--- config.mk ---
export PLATFORM = ihp-sg13g2
export DESIGN_NAME = beep_sequencer
export DESIGN_NICKNAME = d
export VERILOG_FILES = /design/src/rtl/beep_pkg.sv /design/src/rtl/beep_sequencer_ms_tick.sv /design/src/rtl/beep_sequencer.sv
export SDC_FILE = /design/constraint.sdc
export NUM_CORES = 1
export LEC_CHECK = 0
export BUFFER_PORTS_ARGS = -buffer_cell sg13g2_buf_2
export CAP_MARGIN = 10
export CORE_MARGIN = 20
export CORE_UTILIZATION = 50
export CTS_BUF_LIST = sg13g2_buf_4 sg13g2_buf_8
export CTS_CLUSTER_SIZE = 5
export DETAILED_ROUTE_END_ITERATION = 10
export GPL_TIMING_DRIVEN = 0
export PLACE_DENSITY = 0.68
export SETUP_SLACK_MARGIN = 0.02
export SLEW_MARGIN = 20
export SYNTH_ARGS = -nofsm -noshare
export SYNTH_HDL_FRONTEND = slang
export SYNTH_SLANG_ARGS = --single-unit
--- constraint.sdc ---
create_clock -name clk -period 2.22 [get_ports clk]
set_input_delay 0.555 -clock clk [delete_from_list [all_inputs] [get_ports clk]]
set_output_delay 0.555 -clock clk [all_outputs]
set_load 0.03 [all_outputs]
--- src/rtl/beep_pkg.sv ---
// Shared types and default timing constants for the beeper sequencer.
package beep_pkg;

  typedef enum logic [1:0] {
    IDLE = 2'd0,
    TONE = 2'd1,
    GAP  = 2'd2
  } state_t;

  localparam logic [1:0] SRC_NONE  = 2'd0;
  localparam logic [1:0] SRC_KEY   = 2'd1;
  localparam logic [1:0] SRC_CHIME = 2'd2;
  localparam logic [1:0] SRC_ALARM = 2'd3;

  localparam int DEF_CLK_DIV      = 100_000;
  localparam int DEF_CLICK_MS     = 30;
  localparam int DEF_CHIME_ON_MS  = 200;
  localparam int DEF_CHIME_OFF_MS = 300;
  localparam int DEF_ALARM_ON_MS  = 500;
  localparam int DEF_ALARM_OFF_MS = 500;
  localparam int DEF_ALARM_MAX    = 60;

endpackage

--- src/rtl/beep_sequencer_ms_tick.sv ---
// Millisecond prescaler: one-cycle tick every CLK_DIV clocks, restartable via clr.
module ms_tick #(
  parameter int CLK_DIV = 100_000
) (
  input  logic clk,
  input  logic rst,
  input  logic clr,
  output logic tick
);

  localparam int W = (CLK_DIV > 1) ? $clog2(CLK_DIV) : 1;
  localparam logic [W-1:0] LAST = W'(CLK_DIV - 1);

  logic [W-1:0] cnt;

  always_ff @(posedge clk) begin
    if (rst || clr) begin
      cnt <= '0;
    end else if (cnt == LAST) begin
      cnt <= '0;
    end else begin
      cnt <= cnt + W'(1);
    end
  end

  assign tick = (cnt == LAST);

endmodule

--- src/rtl/beep_sequencer.sv ---
// Beeper sequencer: arbitrates key click, hourly chime and alarm into timed
// tone/gap patterns on the 512 Hz and 1 kHz beeper enables.
module beep_sequencer import beep_pkg::*; #(
  parameter int CLK_DIV      = DEF_CLK_DIV,
  parameter int CLICK_MS     = DEF_CLICK_MS,
  parameter int CHIME_ON_MS  = DEF_CHIME_ON_MS,
  parameter int CHIME_OFF_MS = DEF_CHIME_OFF_MS,
  parameter int ALARM_ON_MS  = DEF_ALARM_ON_MS,
  parameter int ALARM_OFF_MS = DEF_ALARM_OFF_MS,
  parameter int ALARM_MAX    = DEF_ALARM_MAX
) (
  input  logic       clk,
  input  logic       rst,
  input  logic       req_key,
  input  logic       req_chime,
  input  logic [4:0] chime_cnt,
  input  logic       req_alarm,
  input  logic       alarm_stop,
  output logic       open512,
  output logic       open1k,
  output logic       busy,
  output logic [1:0] grant,
  output logic       dropped
);

  localparam logic [15:0] CLICK_T     = 16'(CLICK_MS);
  localparam logic [15:0] CHIME_ON_T  = 16'(CHIME_ON_MS);
  localparam logic [15:0] CHIME_OFF_T = 16'(CHIME_OFF_MS);
  localparam logic [15:0] ALARM_ON_T  = 16'(ALARM_ON_MS);
  localparam logic [15:0] ALARM_OFF_T = 16'(ALARM_OFF_MS);
  localparam logic [15:0] ALARM_LIM   = 16'(ALARM_MAX);

  state_t      state, state_n;
  logic [1:0]  src, src_n;
  logic [15:0] ms_left, ms_n;
  logic [15:0] periods, per_n;
  logic [4:0]  rem, rem_n;
  logic        pend_v, pend_v_n;
  logic [4:0]  pend_cnt, pend_n;
  logic        drop_n, clr, tick;
  logic        go_alarm, go_chime, go_key;
  logic [4:0]  go_cnt;
  logic        chime_taken, key_taken;

  logic       alarm_go, alarm_act, chime_ok, chime_busy;
  logic [4:0] chime_left;

  assign alarm_go   = req_alarm && !alarm_stop;
  assign alarm_act  = (state != IDLE) && (src == SRC_ALARM);
  assign chime_ok   = req_chime && (chime_cnt != 5'd0);
  assign chime_busy = ((state != IDLE) && (src == SRC_CHIME)) || pend_v;
  // A chime preempted in its gap has already finished the current beep.
  assign chime_left = (state == GAP) ? rem - 5'd1 : rem;

  ms_tick #(.CLK_DIV(CLK_DIV)) u_ms_tick (
    .clk  (clk),
    .rst  (rst),
    .clr  (clr),
    .tick (tick)
  );

  always_ff @(posedge clk) begin
    if (rst) begin
      state    <= IDLE;
      src      <= SRC_NONE;
      ms_left  <= '0;
      periods  <= '0;
      rem      <= '0;
      pend_v   <= 1'b0;
      pend_cnt <= '0;
      open512  <= 1'b0;
      open1k   <= 1'b0;
      busy     <= 1'b0;
      dropped  <= 1'b0;
    end else begin
      state    <= state_n;
      src      <= src_n;
      ms_left  <= ms_n;
      periods  <= per_n;
      rem      <= rem_n;
      pend_v   <= pend_v_n;
      pend_cnt <= pend_n;
      open512  <= (state_n == TONE) && (src_n == SRC_CHIME);
      open1k   <= (state_n == TONE) && ((src_n == SRC_KEY) || (src_n == SRC_ALARM));
      busy     <= (state_n != IDLE);
      dropped  <= drop_n;
    end
  end

  assign grant = src;

  always_comb begin
    state_n     = state;
    src_n       = src;
    ms_n        = ms_left;
    per_n       = periods;
    rem_n       = rem;
    pend_v_n    = pend_v;
    pend_n      = pend_cnt;
    drop_n      = 1'b0;
    clr         = 1'b0;
    go_alarm    = 1'b0;
    go_chime    = 1'b0;
    go_key      = 1'b0;
    go_cnt      = '0;
    chime_taken = 1'b0;
    key_taken   = 1'b0;

    if (req_alarm && alarm_stop) drop_n = 1'b1;

    if (state == IDLE) begin
      if (alarm_go) begin
        go_alarm = 1'b1;
      end else if (pend_v) begin
        go_chime = 1'b1;
        go_cnt   = pend_cnt;
        pend_v_n = 1'b0;
      end else if (chime_ok) begin
        go_chime    = 1'b1;
        go_cnt      = chime_cnt;
        chime_taken = 1'b1;
      end else if (req_key) begin
        go_key    = 1'b1;
        key_taken = 1'b1;
      end
    end else if (alarm_act && alarm_stop) begin
      state_n = IDLE;
      src_n   = SRC_NONE;
    end else if (alarm_go && !alarm_act) begin
      go_alarm = 1'b1;
      if (src == SRC_KEY) begin
        drop_n = 1'b1;
      end else if (chime_left != 5'd0) begin
        pend_v_n = 1'b1;
        pend_n   = chime_left;
      end
    end else begin
      if (alarm_go) per_n = '0;
      // Phase boundary: the tick that finds one ms left ends the tone or gap.
      if (tick) begin
        if (ms_left > 16'd1) begin
          ms_n = ms_left - 16'd1;
        end else if (state == TONE) begin
          if (src == SRC_KEY) begin
            state_n = IDLE;
            src_n   = SRC_NONE;
          end else begin
            state_n = GAP;
            ms_n    = (src == SRC_CHIME) ? CHIME_OFF_T : ALARM_OFF_T;
          end
        end else if (src == SRC_CHIME) begin
          if (rem > 5'd1) begin
            rem_n   = rem - 5'd1;
            state_n = TONE;
            ms_n    = CHIME_ON_T;
          end else begin
            state_n = IDLE;
            src_n   = SRC_NONE;
          end
        end else if ((per_n + 16'd1) < ALARM_LIM) begin
          per_n   = per_n + 16'd1;
          state_n = TONE;
          ms_n    = ALARM_ON_T;
        end else begin
          state_n = IDLE;
          src_n   = SRC_NONE;
        end
      end
    end

    if (go_alarm) begin
      state_n = TONE;
      src_n   = SRC_ALARM;
      ms_n    = ALARM_ON_T;
      per_n   = '0;
      clr     = 1'b1;
    end else if (go_chime) begin
      state_n = TONE;
      src_n   = SRC_CHIME;
      ms_n    = CHIME_ON_T;
      rem_n   = go_cnt;
      clr     = 1'b1;
    end else if (go_key) begin
      state_n = TONE;
      src_n   = SRC_KEY;
      ms_n    = CLICK_T;
      clr     = 1'b1;
    end

    // Chime requests not granted now are queued one-deep or discarded.
    if (chime_ok && !chime_taken) begin
      if (chime_busy) begin
        drop_n = 1'b1;
      end else begin
        pend_v_n = 1'b1;
        pend_n   = chime_cnt;
      end
    end

    if (req_key && !key_taken) drop_n = 1'b1;
  end

endmodule

==> results.md, run 1 <==
- The run finished, with violations left.
- The final reports fail on max-fanout violations.
- The most used flip-flop cell after synthesis is sg13g2_dfrbpq_1.
- The initial standard-cell utilization of the core is 0.525.
- The count of unresolved DRC violations after routing is 0.
- For this block, the initial DRC count from the detailed router was 294.
- The global-route wire length before repair is 25400 µm.
- The region available for standard cell placement spans 15300 µm².
- The worst hold path belongs to the class reg2reg.
- Setup repair after global routing could not meet its margin everywhere.
- The type of origin of the critical path is a flip-flop.
- The share of the Yosys chip area taken by registers is 0.415.
- The clock latency on the worst-skew pair is 340 ps.
- Of the total synthesized cell area, the portion taken by XOR and XNOR cells is 0.0416.
- With fillers left out, the area of the finished cells amounts to 9240 µm².
- The total power after layout is 3.11 mW.
- The number of placed cells counting well taps is 634.
- The yosys synthesis warning count is 1.
- By area the synthesized netlist is led by sg13g2_dfrbpq_1, sg13g2_nand2_1, sg13g2_o21ai_1.
- For this design, the CTS-stage hold fixing added 0 buffers.
- The final cell utilization of the core is 0.605.
- For the worst flop-to-flop path, the logic depth is 11.
- In the finished design, the share of the clock period the worst path needs comes to 0.940.
- In this run the critical register-to-register path is launched from state[1]$_SDFF_PP0_.
- The compound-cell area share of the yosys netlist came to 0.131.
- The simple-gate share of the synthesized area is 0.331.
- Max-cap violations in this run came to 0.
- After synthesis the netlist holds a flip-flop and latch count of 68.
- Summing every instance area after synthesis gives 8020 µm².
- 0 antenna diodes ended up in the layout.
- For the pin with the worst max-slew slack, the measured transition is 379 ps.
- Entering global routing, the biggest net connects 17 pins.
- The level count of the clock H-tree is 4.
- The most critical setup path has its startpoint at state[1]$_SDFF_PP0_.
- The number of max-fanout violations in the final report came to 1.
- Across all register-to-register paths, the minimum setup slack is 130 ps.
- Detailed placement ended at an HPWL of 11800 µm.
- The I/O pin count is 17.
- The initial antenna violation count is 0.
- STA classifies the critical path endpoint as a flip-flop.
- Counting distinct cell types in the post-synthesis netlist gives 39.
- After detailed routing, the total wire length is 15400 µm.
- The floorplan step set the die height to 167 µm.
- Dividing the detail-routed wire length by the instance count gives 23.1 µm.
- sg13g2_dfrbpq_1 takes more of the synthesized area than any other cell.
- In this run the horizontal extent of the chip is 167 µm.
- The port buffer count is 14.
- The synthesis-to-layout area growth is 15.2%.
- The required time at the worst-slack endpoint is 2410 ps.
- The count of final setup violators is 0.
- The maximum vdd ir drop is 3590 µV.
- After synthesis, the largest family of logic cells by area is simple AND/OR/NAND/NOR gates.
- The overall via count from detail_route is 4121.
- Of the cells placed in the final design, the portion with a size suffix greater than 1 is 0.114.
- In this run the worst path has a maximum fanout of 8.
- After synthesis, the mean cell area works out to 14.9 µm².
- In this run the critical register-to-register path is captured at ms_left[1]$_SDFFE_PP0P_.
- In this run the power density over the cells is 336 nW/µm².
- The cell row count is 32.
- Of the post-synthesis cell area, the part taken by muxes is 0.0158.
- Counting every sink on the clock net gives 68.
- In the final design database the tool counted 667 nets.
- The clock passes through at most 2 buffers.
- The synthesized netlist cell count is 537.
- The number of endpoints with negative hold slack in the final report came to 0.
- Of the post-synthesis cell area, the dominant cell type holds 0.415.
- The routability congestion estimate from global placement is 0.484.
- Sorting the synthesized cells by how often they occur yields sg13g2_dfrbpq_1, sg13g2_nand2_1, sg13g2_nor2_1.
- The worst setup path category is reg2reg.
- The leakage power is 409 nW.
- The clock transition at the registers of the reported paths is 30 ps.
- The area enclosed by the die boundary is 27800 µm².
- The critical path data arrival time is 2280 ps.
- CTS placed an instance of sg13g2_buf_4 at the clock tree root.
- The post-detailed-route count of antenna-violating nets is 0.
- The standard cell area after detailed placement is 8750 µm².
- The setup clock skew after layout is 10.4 ps.
- The number of max-slew violations in the final report is 0.
- The CTS tree is done.
- The first detailed-routing pass ran for 5 iterations.
- The worst path needs 2090 ps of the cycle, external delays included.
- Timing analysis after detailed placement gives a worst setup slack of -304 ps.
- During tapcell insertion the tool placed 0 well taps.
- The number of buffers inserted during clock tree synthesis is 17.
- The end point of the critical path is ms_left[1]$_SDFFE_PP0P_.
- The accumulated negative setup slack is 0 ps.
- For this run the aggregate overflow at the end of global routing stands at 0.
- Dividing the detail-routed via count by the number of cells gives 6.19.
- The normalized max-slew margin is 0.849.
- The minimum setup slack in the final design is 134 ps.
- The finished layout holds 666 standard cells, fillers aside.
- The total global-route track usage is 0.0776.
- The tightest hold path in the finished design has a slack of 277 ps.
- The via count of the first global-routing pass was 4157.
- The most numerous cell in the Yosys netlist is sg13g2_dfrbpq_1.
- The maximum clock frequency is 0.479 GHz.
==> cell families (layout without fill, tap and decap cells) <==
| group | Yosys count | after routing |
|---|---|---|
| other | 1 | 68 |
| AND/OR/NAND/NOR | 280 | 280 |
| buffers and inverters | 55 | 117 |
| flip-flops | 68 | 68 |
| multiplexers | 7 | 7 |
| AO/OA/AOI/OAI | 103 | 103 |
| XOR/XNOR | 23 | 23 |
==> where the power goes <==
group / switching, mW / internal, mW
Sequential: 0.0233 / 1.72
Clock: 0.359 / 0.559
Combinational: 0.273 / 0.167
Total: 0.656 / 2.45
==> cell usage in the layout, fill, tap and decap left out, types with 22 or more instances in the layout <==
cell	count
sg13g2_nor2_1	45
sg13g2_tiehi	68
sg13g2_buf_2	24
sg13g2_a21oi_1	37
sg13g2_and2_1	23
sg13g2_inv_1	30
sg13g2_o21ai_1	42
sg13g2_nand3_1	25
sg13g2_nand2_1	61
sg13g2_dfrbpq_1	68
sg13g2_buf_8	22
sg13g2_nor3_1	23
sg13g2_buf_1	34
==> state kept, by name, indices dropped and copies added (netlist names) <==
signal	cells
pend_v	1
busy	1
rem	5
grant	2
open1k	1
pend_cnt	5
u_ms_tick.cnt	17
periods	16
dropped	1
ms_left	16
open512	1
state	2
==> layer usage <==
layer   GRT usage  wire length, µm  part of all wire
Metal5          0               71            0.0046
Metal4          0              777             0.050
Metal2      0.191             7630              0.49
Metal3      0.126             6940              0.45
==> critical path, cell delays in order (launching register included) <==
cell and delay, ps:
sg13g2_dfrbpq_1 190, sg13g2_buf_2 90, sg13g2_buf_1 160, sg13g2_nor2_2 150, sg13g2_o21ai_1 190, sg13g2_buf_8 120
sg13g2_buf_1 170, sg13g2_nand2_2 200, sg13g2_nor4_2 270, sg13g2_a21o_1 180, sg13g2_o21ai_1 60, sg13g2_a221oi_1 160
==> repair_timing <==
action / CTS / global route
gates resized for setup: 0 / 2
setup endpoints to repair: 0 / 15
setup buffers: 0 / 3
==> area by class of cell <==
cell class,instances,area [µm²]
inverters,18,98.0
tie cells,68,494
clock inverters,12,65.3
flip-flops and latches,68,3330
fillers,869,6030
plain buffers,37,419
repair buffers,33,274
clock buffers,17,392
multi-input cells,413,4170
==> worst min-delay path by stage <==
| stage | startpoint | endpoint | cells past startpoint |
|---|---|---|---|
| after global placement | ms_left[15]$_SDFFE_PP0P_ | ms_left[15]$_SDFFE_PP0P_ | 2 |
| after detailed placement | ms_left[15]$_SDFFE_PP0P_ | ms_left[15]$_SDFFE_PP0P_ | 2 |
| final | ms_left[15]$_SDFFE_PP0P_ | ms_left[15]$_SDFFE_PP0P_ | 2 |
| after global routing | periods[13]$_SDFFE_PP0P_ | periods[13]$_SDFFE_PP0P_ | 1 |
| after floorplan | ms_left[15]$_SDFFE_PP0P_ | ms_left[15]$_SDFFE_PP0P_ | 2 |
| after CTS | ms_left[15]$_SDFFE_PP0P_ | ms_left[15]$_SDFFE_PP0P_ | 2 |
Note: power is estimated with default switching activity, not from simulation.
==> inputs of run 2 (changes only) <==
--- a/config.mk
+++ b/config.mk
@@ -9,11 +9,10 @@
 export CAP_MARGIN = 10
 export CORE_MARGIN = 20
 export CORE_UTILIZATION = 50
-export CTS_BUF_LIST = sg13g2_buf_4 sg13g2_buf_8
 export CTS_CLUSTER_SIZE = 5
 export DETAILED_ROUTE_END_ITERATION = 10
 export GPL_TIMING_DRIVEN = 0
-export PLACE_DENSITY = 0.68
+export PLACE_DENSITY = 0.64
 export SETUP_SLACK_MARGIN = 0.02
 export SLEW_MARGIN = 20
 export SYNTH_ARGS = -nofsm -noshare
==> results.md, run 2 (synthesis results as in run 1) <==
- The count of unresolved DRC violations after routing is 0.
- Data on the critical path arrives at its endpoint at 2270 ps.
- The repair_antennas step left the layout with diodes totalling 0.
- The biggest fanout along the worst timing path is 8.
- The level count of the clock H-tree is 4.
- Routed signal wires occupy layers up through Metal5.
- The critical path goes through buf_2 -> nor2b_1 -> buf_8 -> buf_1 -> a21oi_2 -> a221oi_1 -> buf_8 -> buf_2 -> nand2_2 -> a221oi_1 -> and4_1.
- The area growth from synthesis to layout is 15.7%.
- IR analysis of the VDD net gives a maximum drop of 5870 µV.
- The type of the worst min-delay path is reg2reg.
- The count of clock tree sinks is 68.
- The stage delay of the slowest cell on the critical path is 270 ps.
- The tool flagged a number of max-cap violations equal to 0.
- Setup repair after global routing left no endpoint under its margin.
- The worst setup path is of the in2reg kind.
- The clock transition at the registers of the reported paths is 30 ps.
- The half-perimeter wire length of the detailed placement result is 12000 µm.
- The count of hold buffers inserted by post-cts repair is 0.
- The first global-routing pass estimated 25700 µm of wire.
- The area enclosed by the die boundary is 27800 µm².
- The leakage power is 411 nW.
- The clock latency on the worst-skew pair is 330 ps.
- TritonCTS built the clock tree.
- The top cell types in the final layout, fill and taps aside, are sg13g2_dfrbpq_1, sg13g2_tiehi, sg13g2_nand2_1, sg13g2_nor2_1, sg13g2_o21ai_1.
- The final cell utilization of the core is 0.607.
- The number of endpoints with negative hold slack in the final report is 0.
- The number of buffers inserted during clock tree synthesis is 17.
- The count of buffering cells on the critical path with inverters included is 5.
- In the final layout, the share of cells above drive strength 1 is 0.113.
- The initial standard-cell utilization of the core is 0.525.
- Adding up every negative setup slack in the final design gives 0 ps.
- The post-detailed-route count of antenna-violating nets is 0.
- Derived from the worst setup path, the maximum achievable clock frequency is 0.484 GHz.
- The cell row count is 32.
- The required time at the worst-slack endpoint is 2430 ps.
- In this run the count of I/O pins placed on the die edge is 17.
- The endpoint type of the worst setup path is a flip-flop.
- The vertical die dimension is 167 µm.
- In this run the deepest clock path goes through 2 buffers.
- The sum of Metal4 wire segment lengths after detailed routing is 486 µm.
- The initial antenna violation count is 0.
- The register bank with the most flops is u_ms_tick.cnt.
- Dividing total power by cell area gives a power density of 337 nW/µm².
- Dividing the detail-routed via count by the number of cells gives 6.03.
- The flow ran to the end, but the final reports show violations.
- During tapcell insertion the tool placed 0 well taps.
- Among cell families on the critical path, the largest total delay comes from buffers and inverters.
- The setup clock skew after layout is 5.36 ps.
- The total overflow reported by the global router is 0.
- The floorplan step defined a core boundary enclosing 15300 µm².
- The register with the most flip-flops in the layout has 17 of them.
- The total wire length after detailed routing is 15700 µm.
- The total global-route track usage is 0.0783.
- The count of final setup violators is 0.
- The post-route Metal2 wirelength is 8060 µm.
- STA classifies the critical path startpoint as a primary input.
- CTS placed an instance of sg13g2_buf_4 at the clock tree root.
- The number of placed cells counting well taps is 634.
- The total power after layout is 3.13 mW.
- The Metal3 wire length is 7160 µm.
- The number of max-fanout violations in the final report was 1.
- After detailed routing, the average wire length per cell comes to 23.4 µm.
- The critical path's slowest cell is sg13g2_a221oi_1.
- The setup check on the worst reg-to-reg path leaves a slack of 160 ps.
- The overall via count from detail_route is 4044.
- The number of max-slew violations in the final report came to 0.
- The finished layout holds 671 standard cells, fillers aside.
- In this run, the number of DRC markers left after iteration 0 of detailed routing was 205.
- The normalized max-slew margin is 0.843.
- The final reports fail on max-fanout violations.
- The slew at the pin with the worst max-slew slack is 393 ps.
- The pin count of the biggest net entering global routing is 17.
- For this run, the detailed router's first-pass iteration total came to 4.
- The routed design could run at a clock period as short as 2070 ps.
- The via count of the first global-routing pass is 4120.
- After detailed placement, the total cell area comes to 8750 µm².
- The chip width is 167 µm.
- The routability congestion estimate from global placement is 0.488.
- The largest registers in the layout are u_ms_tick.cnt: 17 flops, ms_left: 16 flops, periods: 16 flops.
- The final layout contains 672 nets.
- The port buffer count is 14.
- The finished layout cell area is 9280 µm².
- Dividing the final minimum period by the clock period gives 0.931.
[run 2: final timing paths]
check                           depth (start not counted)                        to                      from
worst max-delay path                                   11        open512$_SDFF_PP0_                 req_alarm
worst min-delay path                                    2  ms_left[15]$_SDFFE_PP0P_  ms_left[15]$_SDFFE_PP0P_
worst max register to register                         12   ms_left[6]$_SDFFE_PP0P_       state[1]$_SDFF_PP0_
worst min register to register                          2  ms_left[15]$_SDFFE_PP0P_  ms_left[15]$_SDFFE_PP0P_
[run 2: through the flow]
step / hold slack [ps] / worst slack, ps
finish: 276 / 153
global route: 289 / 25.6
detailed placement: 269 / -268
CTS: 279 / 41.2
global placement: 268 / 161
floorplan: 249 / 441
[run 2: worst min-delay path: stages, from the launching register on]
cell and delay, ps:
sg13g2_dfrbpq_1 180, sg13g2_nand2_1 30, sg13g2_a21oi_1 30
[run 2: report_power, final]
group	total, mW	internal [mW]	switching (mW)
registers	1.75	1.72	0.0233
clock network	0.939	0.559	0.380
logic	0.443	0.169	0.274
[run 2: cell type report]
cell class / instances / area, µm²
clock inverters: 12 / 65.3
tie cells: 68 / 494
flip-flops and latches: 68 / 3330
plain buffers: 37 / 419
inverters: 18 / 98.0
repair buffers: 38 / 310
multi-input cells: 413 / 4170
clock buffers: 17 / 392
fillers: 850 / 5990
[run 2: repair_timing]
| item | CTS | global route |
|---|---|---|
| setup buffers | 0 | 8 |
| gates resized for setup | 0 | 2 |
| hold endpoints to repair | 0 | 0 |
| endpoints found under the setup margin | 0 | 12 |
[run 2: metal layers]
layer   track usage  vias up
Metal3        0.130       93
Metal1            -     2132
Metal2        0.190     1817
Metal4     0.000485        2
Metal5            0        -
==> inputs of run 3 (changes only) <==
--- a/config.mk
+++ b/config.mk
@@ -9,6 +9,7 @@
 export CAP_MARGIN = 10
 export CORE_MARGIN = 20
 export CORE_UTILIZATION = 50
+export CTS_BUF_LIST = sg13g2_buf_8
 export CTS_CLUSTER_SIZE = 5
 export DETAILED_ROUTE_END_ITERATION = 10
 export GPL_TIMING_DRIVEN = 0
==> results.md, run 3 (synthesis results as in run 1) <==
- The half-perimeter wire length of the detailed placement result is 12000 µm.
- The gate family responsible for the most delay along the worst path is buffers and inverters.
- The number of max-fanout violations in the final report is 1.
- Including well taps, the total number of placed cells is 634.
- The cell with the most instances on the worst path is sg13g2_buf_1.
- The overall via count from detail_route is 4074.
- The vertical die dimension is 167 µm.
- The total wire length after detailed routing is 15800 µm.
- The floorplan step set the die width to 167 µm.
- In the layout the commonest cells are sg13g2_dfrbpq_1, sg13g2_tiehi, sg13g2_nand2_1, sg13g2_nor2_1, sg13g2_o21ai_1.
- Of the total power, registers draw 0.556.
- The tightest min-delay check is of the reg2reg type.
- At the worst endpoint, the required time is 2310 ps.
- The setup clock skew after layout is 5.70 ps.
- The floorplan step defined a die boundary enclosing 27800 µm².
- The normalized max-slew margin is 0.834.
- Of the total power, the share spent switching nets is 0.215.
- The clock transition at the registers of the reported paths is 30 ps.
- The floorplan has 32 rows.
- The number of buffers inserted during clock tree synthesis is 17.
- The pin count of the biggest net entering global routing is 17.
- The maximum clock path buffer count is 2.
- The flow ran to the end, but the final reports show violations.
- The clock latency on the worst-skew pair is 220 ps.
- The sum of Metal4 wire segment lengths after detailed routing is 615 µm.
- The post-route Metal2 wirelength is 7970 µm.
- After the last flow step, the layout net total stands at 674.
- The power dissipated by switching net loads is 678 µW.
- Wire segments on Metal3 add up to 7170 µm in the final route.
- The initial antenna violation count is 0.
- The share of total power dissipated in combinational logic is 0.141.
- Excluding fillers, the count of instances in the completed layout stands at 673.
- Of the total power, the clock network draws 0.303.
- The beginning of the critical path is req_alarm.
- The number of violations of the max-capacitance limit is 0.
- The count of buffering cells on the critical path with inverters included is 9.
- In this run, the number of DRC markers left after iteration 0 of detailed routing was 184.
- The area growth from synthesis to layout is 16.0%.
- The number of max-slew violations in the final report came to 0.
- The via count of the first global-routing pass is 4141.
- The internal power summed over all cells is 2.47 mW.
- The leakage power is 410 nW.
- The post-detailed-route count of antenna-violating nets is 0.
- The final routed wire length divided by cell count is 23.5 µm.
- The number of cell instances on the worst register-to-register path is 11.
- The tree is rooted in a sg13g2_buf_8.
- The register with the most flip-flops in the layout has 17 of them.
- The number of diodes added for antenna fixing is 0.
- The floorplan core area is 15300 µm².
- TritonCTS built the clock tree.
- The initial utilization of the core area, before any placement, comes to 0.525.
- The maximum vdd ir drop is 8300 µV.
- The total overflow reported by the global router is 0.
- The global-route wire length before repair is 25900 µm.
- The type of origin of the critical path is a primary input.
- 17 I/O pins were placed.
- Counting buffers and inverters, the worst setup path is 15 cells deep.
- In this run the register-to-register setup slack is 130 ps.
- The count of unresolved DRC violations after routing is 0.
- The level count of the clock H-tree is 4.
- In the final layout, the share of cells above drive strength 1 is 0.116.
- Data on the critical path arrives at its endpoint at 2200 ps.
- STA classifies the critical path endpoint as a flip-flop.
- For this run, the top clock speed supported by timing is 0.475 GHz.
- The endpoint identified for the worst register-to-register timing path is ms_left[1]$_SDFFE_PP0P_.
- The final reports fail on max-fanout violations.
- The stage delay of the slowest cell on the critical path is 240 ps.
- u_ms_tick.cnt holds more flip-flops than any other register.
- The critical path ends at ms_left[14]$_SDFFE_PP0P_.
- Of the available clock period, the critical path in the final layout requires 0.948.
- For the pin with the worst max-slew slack, the measured transition is 417 ps.
- The detailed-route vias per instance is 6.05.
- The worst hold margin is 277 ps.
- Along the worst path, the maximum fanout reaches 8.
- The critical path goes through buf_2 -> nor2b_2 -> buf_8 -> buf_2 -> a21oi_2 -> a221oi_1 -> buf_1 -> buf_1 -> buf_1 -> buf_1 -> buf_1 -> o21ai_1 -> buf_2 -> or4_1 -> a21oi_1.
- The port buffer count is 14.
- The accumulated negative setup slack is 0 ps.
- The count of hold buffers inserted by post-cts repair is 0.
- The critical path's slowest cell is sg13g2_a221oi_1.
- Across every metal layer, demand over resource in global routing totals 0.0789.
- CTS saw 68 sinks.
- Setup violations remaining at the end of the flow were counted as 0.
- Setup repair after global routing could not meet its margin everywhere.
- After filler insertion, the fill cell instance count of the layout stands at 849.
- The flow inserted 0 tap cells.
- The clock period could shrink to 2110 ps.
- The number of optimization iterations in the first detailed-route pass is 5.
- The largest registers in the layout are u_ms_tick.cnt: 17 flops, ms_left: 16 flops, periods: 16 flops.
- Dividing total power by cell area gives a power density of 338 nW/µm².
- The routability congestion estimate from global placement is 0.488.
- The number of endpoints with negative hold slack in the final report was 0.
- The critical path in this run is classified as in2reg.
- The worst register-to-register path begins at state[1]$_SDFF_PP0_.
-- run 3: area by class of cell --
class | instances | area, µm² | share of cell area
Inverter | 18 | 98.0 | 0.0105
Clock buffer | 17 | 401 | 0.0431
Clock inverter | 12 | 65.3 | 0.00702
Buffer | 37 | 419 | 0.0450
Multi-Input combinational cell | 413 | 4170 | 0.448
Timing Repair Buffer | 40 | 327 | 0.0351
Sequential cell | 68 | 3330 | 0.358
Tie cell | 68 | 494 | 0.0530
-- run 3: worst min-delay path, stage by stage, from the launching register on --
cell and delay (ps):
sg13g2_dfrbpq_1 180, sg13g2_nand2_1 30, sg13g2_a21oi_1 30
-- run 3: worst min-delay path by stage --
stage	from	endpoint	slack (ps)	cells past startpoint
floorplan	ms_left[15]$_SDFFE_PP0P_	ms_left[15]$_SDFFE_PP0P_	250	2
global placement	ms_left[15]$_SDFFE_PP0P_	ms_left[15]$_SDFFE_PP0P_	270	2
detailed placement	ms_left[15]$_SDFFE_PP0P_	ms_left[15]$_SDFFE_PP0P_	270	2
CTS	ms_left[15]$_SDFFE_PP0P_	ms_left[15]$_SDFFE_PP0P_	280	2
global route	ms_left[15]$_SDFFE_PP0P_	ms_left[15]$_SDFFE_PP0P_	290	2
finish	ms_left[15]$_SDFFE_PP0P_	ms_left[15]$_SDFFE_PP0P_	280	2
-- run 3: per-stage QoR --
step,util,total power [mW],area (µm²),setup slack [ps]
2_1_floorplan,-,2.08,8500,441
3_3_place_gp,0.565,2.18,8630,161
3_5_place_dp,0.573,2.19,8750,-268
4_1_cts,0.606,3.16,9250,43.2
5_1_grt,0.609,3.27,9300,-38.3
6_report,0.609,3.15,9300,115
-- run 3: routing by layer --
metal / GRT usage / part of all wire / up-vias
Metal3: 0.130 / 0.45 / 100
Metal4: 0.00275 / 0.039 / 4
Metal5: 0 / 0.0035 / -
Metal2: 0.190 / 0.50 / 1837
Metal1: - / - / 2133
-- run 3: timing repair --
action,in CTS,in global routing
setup endpoints to repair,9,19
pin swaps,1,2
resized for setup,1,3
setup buffers,5,5
-- run 3: power by group through the flow --
stage	sequential [mW]	combinational (mW)	clock, mW
2_1_floorplan	1.77	0.305	0
4_1_cts	1.75	0.431	0.985
5_1_grt	1.75	0.485	1.03
3_5_place_dp	1.76	0.429	0
3_3_place_gp	1.76	0.415	0
6_report	1.75	0.444	0.954
